==> src/rtl/cache_port_arbiter_if.sv <==
// Bundles the demand, prefetch and cache-side signals of the shared cache read port.
// Handshake: a requester holds req (and stable addresses) until its one-cycle ready
// pulse, when data is valid; the cache accepts a cycle with cache_data_req_o=1 and
// wait_cache=0, and later returns data with a one-cycle cache_data_ready pulse.
interface cache_port_arbiter_if;
  logic             dm_req;
  logic [1:0][31:0] dm_r_addr;
  logic             dm_ready;
  logic [1:0][31:0] dm_data;
  logic             pf_req;
  logic [1:0][31:0] pf_r_addr;
  logic             pf_cancel;
  logic             pf_ready;
  logic [1:0][31:0] pf_data;
  logic             cache_data_req_o;
  logic [1:0][31:0] cache_r_addr_o;
  logic             wait_cache;
  logic             cache_data_ready;
  logic [1:0][31:0] cache_data_i;

  // Arbiter side.
  modport master (
    input  dm_req, dm_r_addr, pf_req, pf_r_addr, pf_cancel,
    input  wait_cache, cache_data_ready, cache_data_i,
    output dm_ready, dm_data, pf_ready, pf_data, cache_data_req_o, cache_r_addr_o
  );

  // Requester/cache environment side.
  modport slave (
    output dm_req, dm_r_addr, pf_req, pf_r_addr, pf_cancel,
    output wait_cache, cache_data_ready, cache_data_i,
    input  dm_ready, dm_data, pf_ready, pf_data, cache_data_req_o, cache_r_addr_o
  );
endinterface

==> src/rtl/cache_port_arbiter.sv <==
// Shares one cache read port between a demand requester and the prefetch engine.
// One transaction at a time; demand has fixed priority, and a starvation counter
// forces a prefetch grant after STARVE_LIMIT consecutive demand grants.
module cache_port_arbiter #(
  parameter int unsigned STARVE_LIMIT = 4
) (
  input  logic                 clk,
  input  logic                 reset,
  cache_port_arbiter_if.master bus,
  output logic                 busy,
  output logic [1:0]           dbg_state,
  output logic [3:0]           dbg_starve_cnt
);

  typedef enum logic [1:0] {
    IDLE      = 2'd0,
    ISSUE     = 2'd1,
    WAIT_DATA = 2'd2,
    RESP      = 2'd3
  } state_e;

  localparam logic [3:0] LIMIT = 4'(STARVE_LIMIT);

  state_e           state_q, state_d;
  logic             owner_q, owner_d;      // 0 = demand, 1 = prefetch
  logic             drop_q, drop_d;        // prefetch cancelled while its data is in flight
  logic [3:0]       starve_q, starve_d;
  logic [1:0][31:0] addr_q, addr_d;
  logic [1:0][31:0] data_q, data_d;
  logic [1:0][31:0] dm_data_q, dm_data_d;
  logic [1:0][31:0] pf_data_q, pf_data_d;
  logic             cache_req_q, cache_req_d;
  logic             dm_ready_q, dm_ready_d;
  logic             pf_ready_q, pf_ready_d;
  logic             pf_kill;

  // A cancel only matters while the prefetch engine owns the port.
  assign pf_kill = owner_q & bus.pf_cancel;

  // Next-state, arbitration and output-register computation.
  always_comb begin
    state_d     = state_q;
    owner_d     = owner_q;
    drop_d      = drop_q;
    starve_d    = starve_q;
    addr_d      = addr_q;
    data_d      = data_q;
    dm_data_d   = dm_data_q;
    pf_data_d   = pf_data_q;
    cache_req_d = 1'b0;
    dm_ready_d  = 1'b0;
    pf_ready_d  = 1'b0;
    case (state_q)
      IDLE: begin
        drop_d = 1'b0;
        if (bus.pf_req && (starve_q == LIMIT)) begin
          owner_d     = 1'b1;
          addr_d      = bus.pf_r_addr;
          starve_d    = 4'd0;
          cache_req_d = 1'b1;
          state_d     = ISSUE;
        end else if (bus.dm_req) begin
          owner_d     = 1'b0;
          addr_d      = bus.dm_r_addr;
          cache_req_d = 1'b1;
          state_d     = ISSUE;
          if (!bus.pf_req)             starve_d = 4'd0;
          else if (starve_q < LIMIT)   starve_d = starve_q + 4'd1;
          else                         starve_d = LIMIT;
        end else if (bus.pf_req) begin
          owner_d     = 1'b1;
          addr_d      = bus.pf_r_addr;
          starve_d    = 4'd0;
          cache_req_d = 1'b1;
          state_d     = ISSUE;
        end else begin
          starve_d = 4'd0;
        end
      end
      ISSUE: begin
        if (bus.wait_cache) begin
          // Not yet accepted: a cancel can still withdraw the request entirely.
          if (pf_kill) state_d = IDLE;
          else         cache_req_d = 1'b1;
        end else begin
          // Accepted this cycle; a simultaneous cancel must still drain the response.
          state_d = WAIT_DATA;
          if (pf_kill) drop_d = 1'b1;
        end
      end
      WAIT_DATA: begin
        if (pf_kill) drop_d = 1'b1;
        if (bus.cache_data_ready) begin
          data_d = bus.cache_data_i;
          if (drop_q || pf_kill) begin
            drop_d  = 1'b0;
            state_d = IDLE;
          end else begin
            state_d = RESP;
            if (owner_q) begin
              pf_data_d  = bus.cache_data_i;
              pf_ready_d = 1'b1;
            end else begin
              dm_data_d  = bus.cache_data_i;
              dm_ready_d = 1'b1;
            end
          end
        end
      end
      RESP: begin
        state_d = IDLE;
      end
      default: state_d = IDLE;
    endcase
  end

  // State and registered outputs; asynchronous active-low reset.
  always_ff @(posedge clk or negedge reset) begin
    if (!reset) begin
      state_q     <= IDLE;
      owner_q     <= 1'b0;
      drop_q      <= 1'b0;
      starve_q    <= 4'd0;
      addr_q      <= '0;
      data_q      <= '0;
      dm_data_q   <= '0;
      pf_data_q   <= '0;
      cache_req_q <= 1'b0;
      dm_ready_q  <= 1'b0;
      pf_ready_q  <= 1'b0;
    end else begin
      state_q     <= state_d;
      owner_q     <= owner_d;
      drop_q      <= drop_d;
      starve_q    <= starve_d;
      addr_q      <= addr_d;
      data_q      <= data_d;
      dm_data_q   <= dm_data_d;
      pf_data_q   <= pf_data_d;
      cache_req_q <= cache_req_d;
      dm_ready_q  <= dm_ready_d;
      pf_ready_q  <= pf_ready_d;
    end
  end

  assign bus.cache_data_req_o = cache_req_q;
  assign bus.cache_r_addr_o   = addr_q;
  assign bus.dm_ready         = dm_ready_q;
  assign bus.dm_data          = dm_data_q;
  // A cancel landing in the response cycle suppresses the prefetch pulse.
  assign bus.pf_ready         = pf_ready_q & ~bus.pf_cancel;
  assign bus.pf_data          = pf_data_q;
  assign busy                 = (state_q != IDLE);
  assign dbg_state            = state_q;
  assign dbg_starve_cnt       = starve_q;

endmodule

==> src/flat_wrapper.sv <==
// flat-port wrapper written by rule: the top's interface ports become plain ports
module cache_port_arbiter_flat 
#(
  parameter int unsigned STARVE_LIMIT = 4
)
  (clk, reset, busy, dbg_state, dbg_starve_cnt, bus_dm_req, bus_dm_r_addr, bus_pf_req, bus_pf_r_addr, bus_pf_cancel, bus_wait_cache, bus_cache_data_ready, bus_cache_data_i, bus_dm_ready, bus_dm_data, bus_pf_ready, bus_pf_data, bus_cache_data_req_o, bus_cache_r_addr_o);
  cache_port_arbiter_if bus_i ();
  input  logic clk;
  input  logic reset;
  output logic busy;
  output logic [1:0] dbg_state;
  output logic [3:0] dbg_starve_cnt;
  input wire logic [$bits(bus_i.dm_req)-1:0] bus_dm_req;
  input wire logic [$bits(bus_i.dm_r_addr)-1:0] bus_dm_r_addr;
  input wire logic [$bits(bus_i.pf_req)-1:0] bus_pf_req;
  input wire logic [$bits(bus_i.pf_r_addr)-1:0] bus_pf_r_addr;
  input wire logic [$bits(bus_i.pf_cancel)-1:0] bus_pf_cancel;
  input wire logic [$bits(bus_i.wait_cache)-1:0] bus_wait_cache;
  input wire logic [$bits(bus_i.cache_data_ready)-1:0] bus_cache_data_ready;
  input wire logic [$bits(bus_i.cache_data_i)-1:0] bus_cache_data_i;
  output wire logic [$bits(bus_i.dm_ready)-1:0] bus_dm_ready;
  output wire logic [$bits(bus_i.dm_data)-1:0] bus_dm_data;
  output wire logic [$bits(bus_i.pf_ready)-1:0] bus_pf_ready;
  output wire logic [$bits(bus_i.pf_data)-1:0] bus_pf_data;
  output wire logic [$bits(bus_i.cache_data_req_o)-1:0] bus_cache_data_req_o;
  output wire logic [$bits(bus_i.cache_r_addr_o)-1:0] bus_cache_r_addr_o;
  assign bus_i.dm_req = bus_dm_req;
  assign bus_i.dm_r_addr = bus_dm_r_addr;
  assign bus_i.pf_req = bus_pf_req;
  assign bus_i.pf_r_addr = bus_pf_r_addr;
  assign bus_i.pf_cancel = bus_pf_cancel;
  assign bus_i.wait_cache = bus_wait_cache;
  assign bus_i.cache_data_ready = bus_cache_data_ready;
  assign bus_i.cache_data_i = bus_cache_data_i;
  assign bus_dm_ready = bus_i.dm_ready;
  assign bus_dm_data = bus_i.dm_data;
  assign bus_pf_ready = bus_i.pf_ready;
  assign bus_pf_data = bus_i.pf_data;
  assign bus_cache_data_req_o = bus_i.cache_data_req_o;
  assign bus_cache_r_addr_o = bus_i.cache_r_addr_o;
  cache_port_arbiter #(.STARVE_LIMIT(STARVE_LIMIT)) u_core (.clk(clk), .reset(reset), .bus(bus_i), .busy(busy), .dbg_state(dbg_state), .dbg_starve_cnt(dbg_starve_cnt));
endmodule
==> config.mk <==
export PLATFORM = asap7
export DESIGN_NAME = cache_port_arbiter_flat
export DESIGN_NICKNAME = d
export VERILOG_FILES = /design/src/rtl/cache_port_arbiter_if.sv /design/src/rtl/cache_port_arbiter.sv /design/src/flat_wrapper.sv
export SDC_FILE = /design/constraint.sdc
export NUM_CORES = 1
export LEC_CHECK = 0
export BUFFER_PORTS_ARGS = -buffer_cell BUFx2_ASAP7_75t_R
export CAP_MARGIN = 25
export CORE_MARGIN = 1.2
export CORE_UTILIZATION = 51
export CORNER = TC
export CTS_CLUSTER_SIZE = 28
export DETAILED_ROUTE_END_ITERATION = 8
export PLACE_DENSITY = 0.78
export SETUP_SLACK_MARGIN = 20.0
export SLEW_MARGIN = 20
export SYNTH_ARGS = -nofsm -noshare
export SYNTH_HDL_FRONTEND = slang
export SYNTH_SLANG_ARGS = --single-unit
export TNS_END_PERCENT = 50
==> constraint.sdc <==
# times in ps, capacitances in fF
create_clock -name clk -period 290 [get_ports clk]
set_input_delay 29 -clock clk [delete_from_list [all_inputs] [get_ports clk]]
set_output_delay 29 -clock clk [all_outputs]
set_load 1 [all_outputs]
==> key figures, run 1 <==
Clock network
  – Clock Latency Late Sink: 97 ps
  – Depth of the CTS H-tree: 1
  – CTS sink count: between 200 and 250
  – CTS buffer count: 24
  – Maximum clock insertion buffer count: 3
  – Clock transition at the registers of the reported paths: ~17 ps
  – CTS root buf: BUFx4
  – CTS tree: built

Timing
  – Tcrit/Tclk final: between 90% and 100%
  – Slew Viols, Final: 0
  – Skew final: 7.41 ps
  – Setup Viol. Count Final: 0
  – RSZ-0062 raised after global routing: true
  – Max_slew headroom: approximately 77%
  – Worst Tran Pin Value: 75.1 ps
  – Final hold violation count: 0
  – F_max: between 3 and 4 GHz
  – Fin Setup TNS: 0 ps
  – Worst hold slack: just over 5 ps
  – Final Critical Period: about 280 ps

Yosys
  – Post-synth top flop: DFFASRHQNx1
  – Top-area cell type share of the netlist area: a little under three fifths
  – Sequential area share after synthesis: between 50% and 60%
  – Complex-gate fraction of the synthesized area: 15.0%
  – Post-synth cell types: 27
  – Top-count cell post-synth: INVx1
  – Synth area leader: DFFASRHQNx1
  – Asr flop ratio synth: between 90% and 100%
  – Top post-synthesis cells by count: INVx1, DFFASRHQNx1, AO21x1
  – Largest cells by area after synthesis: DFFASRHQNx1, AO21x1, OR3x1
  – Cells after Synth: 954
  – Synth Area per Inst: 0.142 µm²
  – Main combinational cell family by area after synthesis: simple AND/OR/NAND/NOR gates
  – Synth Register Bits: 202
  – Synth warnings: 1
  – Adder-cell share of the synthesized area: 0%
  – Simple-gate area share of the yosys netlist: ~18%
  – Xor and xnor fraction of the mapped netlist area: 0%
  – Synthesized area: ~140 µm²

Setup path
  – Critical path class: reg2reg
  – Required @ worst endpoint: ~380 ps
  – WP data arrival: 365 ps
  – Slowest stage delay, CP: around 69 ps
  – Startpoint types: register
  – Crit path max-delay family: compound AO/OA/AOI/OAI gates
  – Slowest CP cell: DFFASRHQNx1
  – Critical Path End Type: register
  – CP Cell Sequence: AND2x4 > INVx5 > AO21x2 > BUFx10 > OR3x1 > OA211x2
  – CP max FO: 35
  – Worst path buffer plus inverter count: 2

Route
  – Router iterations before antenna repair: 4
  – Final ANT Viol Nets: 0
  – DR WL/cell: 2.31 µm
  – WL final: 4970 µm
  – Vias per cell: 6.56
  – Via Count: around 14000
  – Drt drc: 0
  – 1st-iter DRT viols: approximately 400

GRT
  – Largest net degree at the start of global routing: between 70 and 80
  – GR Util All Layers: ~14%
  – GRT Residual Overflow: 0
  – Vias in the first global route: between 10000 and 15000
  – First-pass GRT wire length: approximately 6500 µm

Power and ir drop
  – Overall Power: roughly 4.3 mW
  – Leakage Power: 160 nW
  – IR drop worst, VDD: roughly 12 mV
  – PD cells: ~20000 nW/µm²

Final layout
  – Final nets: approximately 2200
  – Ant diodes: 0
  – Post-route cell area: around 220 µm²
  – Layout cell share with drive strength beyond 1: ~56%
  – P&R area growth vs syn: 59.8%

Floorplanning
  – Die area: between 300 and 400 µm²
  – Core box area: about 260 µm²
  – Chip height: ~19 µm
  – I/O Pins: ~400
  – Die X: roughly 19 µm
  – Starting density of the core: 52.5%
  – # rows: 59

Min path
  – Hold/Removal Path Class: in2reg

Placed design
  – DP HPWL: ~2700 µm
  – Area after DPL: about 180 µm²
  – Number of port buffers: 399
  – Final GP Congestion: slightly below 0.6

Flow run
  – Max-cap viol count: 0

Outcome
  – Status: complete, no violations
## tightest hold or removal path, cell delays in order
cell and delay, ps:
BUFx2 13, BUFx2 16, OR3x1 14, OA211x2 24
## final timing paths
check / depth (start not counted) / slack (ps) / from / to
max: 6 / 14 / u_core.dbg_state[0] / u_core.bus.cache_r_addr_o[45]
min: 4 / 5 / bus_dm_r_addr[45] / u_core.bus.cache_r_addr_o[45]
max reg2reg: 6 / 14 / u_core.dbg_state[0] / u_core.bus.cache_r_addr_o[45]
min reg2reg: 1 / 61 / u_core.owner_q / u_core.owner_q
max in group asynchronous: 7 / 193 / reset / u_core.bus.pf_data[51]
min in group asynchronous: 5 / 8 / reset / u_core.bus.dm_data[20]
## cell type report
cell class / count / area [µm²]
inverters: 206 / 9.11
tie cells: 203 / 8.88
multi-input cells: 481 / 44.5
fillers: 890 / 41.7
clock buffers: 35 / 5.48
flip-flops and latches: 202 / 76.6
repair buffers: 912 / 69.2
well taps: 118 / 3.44
## per-layer routing
layer  vias to the layer above  global-route usage (%)  wire (µm)
M1                        4964                       -          -
M4                         277                    8.01        935
M5                           2                    4.75        295
M7                           -                       0          0
M2                        7188                    29.2       1260
M3                        1710                    29.4       2480
M6                           0                       0          0
## registers in the layout, summed over array words and instances (netlist names)
register,cells
u_core.bus.dm_data,64
u_core.drop_q,1
u_core.bus.cache_data_req_o,1
u_core.dbg_state,2
u_core.bus.dm_ready,1
u_core.pf_ready_q,1
u_core.dbg_starve_cnt,3
u_core.owner_q,1
u_core.bus.cache_r_addr_o,64
u_core.bus.pf_data,64
## layout by cell type, fill, tap and decap left out, drive strengths merged, types with 2 or more instances in the layout
master,synthesis,layout
OR3,130,130
AND3,3,3
OA211,64,64
AO21,136,136
NAND2,4,4
TIEHI,1,202
INV,206,206
OR2,2,2
BUF,63,947
OA21,3,3
AOI22,2,2
AND4,2,2
NOR2,2,2
DFFASRHQN,202,202
AND2,129,129
## report_power, final
| part | switching, mW | internal (mW) |
|---|---|---|
| clock network | 0.285 | 0.356 |
| logic | 0.992 | 1.17 |
| registers | 0.131 | 1.35 |
| total | 1.41 | 2.88 |
## cell families (layout without fill, tap and decap cells)
kind of cell	after synthesis	after routing
AOI/OAI and AO/OA	207	207
other	2	203
buffers and inverters	269	1153
DFF	202	202
and+or+nand+nor	274	274
## what timing repair did
| action | 4_1_cts | 5_1_grt |
|---|---|---|
| endpoints found under the hold margin | 250 | 67 |
| resized for setup | 2 | 10 |
| endpoints found under the setup margin | 9 | 113 |
| hold buffers | 336 | 138 |
| cloned | 0 | 2 |
| setup buffers | 0 | 4 |
| pin swaps | 0 | 3 |
## stage by stage
step | cells | setup WS (ps) | utilization, %
after floorplan | 1155 | 23.8 | -
after global placement | 1640 | 29.7 | 67.8
after detailed placement | 1640 | 25.4 | 67.8
after CTS | 2011 | 19.0 | 79.4
after global routing | 2157 | 10.5 | 83.9
final | 2157 | 14.1 | 83.9
No activity file was read; power rests on OpenSTA's default activity.
==> run 2: changes to the inputs <==
PLACE_DENSITY = 0.85   (was 0.78)
clock period = 309 ps   (was 290 ps; I/O delays follow)
==> run 2 against run 1 <==
Register-to-register slack lost 5 ps. Clock skew rose by 0.38 ps. First-iteration DRC count grew 8.0%. Die area unchanged. Cell count rose by 0.19%. Sequential power decreased by 5%. Combinational power fell by 5%. Clock power is 8.6% higher. Critical path type unchanged.
==> key figures, run 2 (synthesized netlist as in run 1, its figures left out) <==
Final layout
  – Filler cells: 770
  – Ant diodes: 0
  – Leading cell type in the layout, fill and taps excluded: BUFx2
  – P&R area growth vs syn: 59.9%
  – Final nets: 2225
  – Register area: between 70 and 80 µm²
  – Post-route cell area: approximately 220 µm²
  – Area of the multi-input gates: approximately 45 µm²
  – Layout cell share with drive strength beyond 1: a little under three fifths
  – Commonest non-fill, non-tap cells in the layout: BUFx2, INVx1, DFFASRHQNx1, TIEHIx1, AO21x1

Timing
  – Worst Tran Pin Value: between 150 and 200 ps
  – RSZ-0062 raised after global routing: false
  – Fin Setup TNS: 0 ps
  – Setup Viol. Count Final: 0
  – Skew final: 7.80 ps
  – Worst hold slack: around 2.3 ps
  – Tcrit/Tclk final: between 90% and 100%
  – Post-route setup slack: around 9.1 ps
  – Max_slew headroom: 52.9%
  – Final hold violation count: 0
  – Final Critical Period: around 300 ps
  – Slew Viols, Final: 0
  – F_max: between 3 and 4 GHz

Route
  – WL final: ~5200 µm
  – Final ANT Viol Nets: 0
  – Router iterations before antenna repair: 4
  – Vias per cell: 6.73
  – DR WL/cell: about 2.4 µm
  – Drt drc: 0
  – Via Count: roughly 15000
  – 1st-iter DRT viols: between 400 and 500

Floorplanning
  – I/O Pins: about 400
  – Core box area: between 200 and 300 µm²
  – Chip height: ~19 µm
  – Starting density of the core: 52.5%
  – Die X: 18.7 µm
  – Die area: about 350 µm²
  – # rows: between 50 and 60

Clock network
  – CTS buffer count: 25
  – Clock transition at the registers of the reported paths: 17 ps
  – Maximum clock insertion buffer count: 3
  – Clock Latency Late Sink: between 90 and 100 ps
  – CTS sink count: 202
  – Depth of the CTS H-tree: 1
  – CTS tree: built
  – CTS root buf: BUFx4

GRT
  – Vias in the first global route: around 13000
  – GR Util All Layers: roughly 15%
  – GRT Residual Overflow: 0
  – First-pass GRT wire length: between 6000 and 7000 µm
  – Largest net degree at the start of global routing: 66

Min path
  – HP Start: bus_pf_r_addr[23]
  – Hold EP: u_core.bus.cache_r_addr_o[23]
  – Hold/Removal Path Class: in2reg
  – Worst hold stages: 4

Placed design
  – Number of port buffers: 399
  – Area after DPL: 174 µm²
  – Place WS: 25.1 ps
  – DP HPWL: between 2000 and 3000 µm
  – Final GP Congestion: between 0.5 and 0.6

Setup path
  – Required @ worst endpoint: approximately 400 ps
  – Critical Path End Type: register
  – CP max FO: 64
  – FF-to-FF setup slack: 9 ps
  – Startpoint types: register
  – FF-to-FF Start: u_core.dbg_state[0]
  – Critical path class: reg2reg
  – Worst R2R End: u_core.bus.dm_data[50]
  – WP data arrival: ~400 ps
  – R2r worst-path depth: 6

Power and ir drop
  – IR drop worst, VDD: 13.8 mV
  – PD cells: approximately 19000 nW/µm²
  – Leakage Power: between 150 and 200 nW

Outcome
  – Status: complete, no violations

Flow run
  – Max-cap viol count: 0
run 2: layout make-up:
type	instances	area share (%)
clock buffer	42	3.04
clock inverter	2	0.195
inverter	206	4.19
multi-input combinational	481	20.5
sequential	202	35.2
tap	118	1.58
tie	203	4.09
timing repair buffer	907	31.2
run 2: routing by layer:
metal / wire length, µm / global-route usage, % / vias to the layer above
M2: 1300 / 30.3 / 7333
M1: - / - / 4964
M6: 0 / 0 / 2
M3: 2600 / 32.4 / 1980
M5: 261 / 3.86 / 2
M7: 1 / 0 / -
M4: 1020 / 8.19 / 258
run 2: worst max path at each step:
| stage | start | end | slack (ps) |
|---|---|---|---|
| 6_report | u_core.dbg_state[0] | u_core.bus.dm_data[50] | 9 |
| 5_1_grt | u_core.dbg_state[0] | u_core.bus.cache_r_addr_o[19] | 11 |
| 4_1_cts | u_core.dbg_state[0] | u_core.bus.cache_r_addr_o[58] | 23 |
| 3_5_place_dp | u_core.dbg_state[0] | u_core.bus.cache_r_addr_o[58] | 25 |
| 3_3_place_gp | u_core.dbg_state[0] | u_core.bus.cache_r_addr_o[0] | 32 |
| 2_1_floorplan | u_core.dbg_state[1] | u_core.bus.cache_r_addr_o[26] | 43 |
run 2: what timing repair did:
item                                    in CTS  in global routing
endpoints found under the setup margin       0                 97
setup buffers                                0                  4
hold buffers                               337                146
endpoints found under the hold margin      260                 64
run 2: worst max-delay path, stage by stage, from the launching register on:
cell and delay (ps):
DFFASRHQNx1 75, NAND2x1 22, OR4x1 51, BUFx10 36, AND2x2 40, AO21x1 22
BUFx2 20
run 2: through the flow:
step                      cells  power, mW  util (%)
after global placement     1630       3.15      67.3
after CTS                  2011       3.99      79.6
after floorplan            1155       2.62         -
after detailed placement   1630       3.18      67.3
final                      2161       4.16      83.9
after global routing       2161       4.26      83.9
run 2: report_power, final:
part,switching [mW],internal [mW],total [mW]
combinational,0.953,1.11,2.06
clock,0.290,0.406,0.696
sequential,0.136,1.27,1.40
==> run 3: changes to the inputs <==
CTS_BUF_LIST = BUFx2_ASAP7_75t_R   (was not set)
==> run 3 against run 2 <==
Sequential cell count did not move. Power down 2.8%. Worst setup slack lost 7.2 ps. Clock power shrank 36%. Sequential power is essentially flat. Register-to-register slack got worse by 7 ps. Cell count up 0.74%. First-iteration DRC count decreased by 8.5%. Critical endpoint is now u_core.bus.dm_data[41].
==> key figures, run 3 (synthesized netlist as in run 1, its figures left out) <==
Timing
  – Post-route setup slack: between 1.5 and 2 ps
  – Skew final: approximately 12 ps
  – F_max: around 3.3 GHz
  – Slew Viols, Final: 0
  – Worst Tran Pin Value: 114 ps
  – Max_slew headroom: approximately 64%
  – Tcrit/Tclk final: between 90% and 100%
  – Fin Setup TNS: 0 ps
  – RSZ-0062 raised after global routing: true
  – Setup Viol. Count Final: 0
  – Final hold violation count: 0
  – Final Critical Period: around 310 ps

Floorplanning
  – Starting density of the core: approximately 52%
  – Chip height: about 19 µm
  – Die X: approximately 19 µm
  – Core box area: 259 µm²
  – I/O Pins: roughly 400
  – Die area: about 350 µm²
  – # rows: slightly below 60

Power and ir drop
  – IR drop worst, VDD: 11.5 mV
  – Leakage Power: ~160 nW
  – PD cells: ~19000 nW/µm²

GRT
  – Vias in the first global route: approximately 13000
  – GRT Residual Overflow: 0
  – GR Util All Layers: approximately 15%
  – Largest net degree at the start of global routing: 66
  – First-pass GRT wire length: 6910 µm

Setup path
  – WP data arrival: 389 ps
  – FF-to-FF setup slack: ~2 ps
  – Startpoint types: register
  – CP max FO: 64
  – Required @ worst endpoint: around 390 ps
  – FF-to-FF Start: u_core.dbg_state[0]
  – R2r worst-path depth: 6
  – Critical Path End Type: register
  – Worst Setup SP: u_core.dbg_state[0]
  – Critical path class: reg2reg
  – Worst R2R End: u_core.bus.dm_data[41]

Route
  – Router iterations before antenna repair: 4
  – M3 wire length: between 2000 and 3000 µm
  – DR WL/cell: between 2 and 2.5 µm
  – Final ANT Viol Nets: 0
  – M4 Wirelength: ~1000 µm
  – 1st-iter DRT viols: 397
  – Drt drc: 0
  – M2 wire length: approximately 1300 µm
  – Vias per cell: 6.87
  – WL final: 5310 µm
  – Via Count: 14900

Clock network
  – CTS buffer count: 36
  – CTS sink count: 202
  – Clock transition at the registers of the reported paths: about 27 ps
  – Depth of the CTS H-tree: 2
  – CTS root buf: BUFx2
  – Clock Latency Late Sink: 93 ps
  – CTS tree: built
  – Maximum clock insertion buffer count: 3

Final layout
  – Register area: 76.6 µm²
  – Leading cell type in the layout, fill and taps excluded: BUFx2
  – P&R area growth vs syn: 58.9%
  – Filler cells: between 700 and 800
  – Area of the multi-input gates: ~45 µm²
  – Ant diodes: 0
  – Layout cell share with drive strength beyond 1: 56.9%
  – Non-filler instance count after layout: ~2200
  – Commonest non-fill, non-tap cells in the layout: BUFx2, INVx1, DFFASRHQNx1, TIEHIx1, AO21x1
  – Final nets: about 2200

Placed design
  – Number of port buffers: 399
  – Placed cell count: 1630
  – Final GP Congestion: 0.571
  – Place WS: roughly 25 ps
  – DP HPWL: between 2000 and 3000 µm

Min path
  – Hold EP: u_core.bus.cache_r_addr_o[44]
  – Worst hold stages: 4
  – HP Start: bus_dm_r_addr[44]
  – Hold/Removal Path Class: in2reg

Flow run
  – Max-cap viol count: 0

Outcome
  – Status: complete, no violations
[run 3: cell types whose count changed in the layout (fill, tap and decap cells not counted), moves of 3 or more]
| cell | before | now |
|---|---|---|
| BUFx8 | 31 | 1 |
| BUFx2 | 886 | 927 |
| BUFx12f | 1 | 5 |
| BUFx4 | 3 | 0 |
| BUFx10 | 5 | 2 |
[run 3: repair_timing]
item / CTS / global route
hold endpoints to repair: 260 / 80
gates cloned: 0 / 5
endpoints found under the setup margin: 1 / 92
hold buffers: 338 / 143
pin swaps: 0 / 3
setup buffers: 2 / 6
[run 3: per-layer routing]
metal  vias up  track usage [%]  part of all wire [%]
M2        7583             31.0                    25
M5           8             4.00                   5.4
M7           -                0                     0
M4         288             8.22                    19
M1        4998                -                     -
M6           0                0                 0.038
M3        2071             32.9                    50
[run 3: power by group]
| part | total (mW) | internal [mW] | switching [mW] |
|---|---|---|---|
| sequential | 1.40 | 1.26 | 0.138 |
| combinational | 2.20 | 1.20 | 0.996 |
| clock | 0.447 | 0.161 | 0.287 |
[run 3: final cells by class]
cell class / instances / area share, %
flip-flops and latches: 202 / 35.5
repair buffers: 914 / 32.2
multi-input cells: 481 / 20.7
inverters: 206 / 4.21
tie cells: 203 / 4.11
clock buffers: 49 / 1.65
well taps: 118 / 1.59
clock inverters: 4 / 0.128
[run 3: worst max-delay path, cell delays in order (launching register included)]
cell and delay [ps]:
DFFASRHQNx1 78, NAND2x1 23, OR4x1 51, BUFx12 38, AND2x2 39, AO21x1 22
BUFx2 19
[run 3: worst max path at each step]
stage,cells past startpoint,endpoint,slack (ps)
after detailed placement,6,u_core.bus.cache_r_addr_o[58],25
final,6,u_core.bus.dm_data[41],2
after CTS,7,u_core.bus.cache_r_addr_o[49],24
after global routing,8,u_core.bus.cache_r_addr_o[49],9
after global placement,6,u_core.bus.cache_r_addr_o[0],32
after floorplan,7,u_core.bus.cache_r_addr_o[26],43
[run 3: metrics by stage]
stage	hold slack, ps	utilization [%]	cell area, µm²	power [mW]
after floorplan	9.74	-	145	2.62
after global placement	56.5	67.3	174	3.15
after detailed placement	56.3	67.3	174	3.18
after CTS	-15.6	78.5	203	3.78
after global routing	-2.98	83.4	216	4.14
final	5.32	83.4	216	4.04
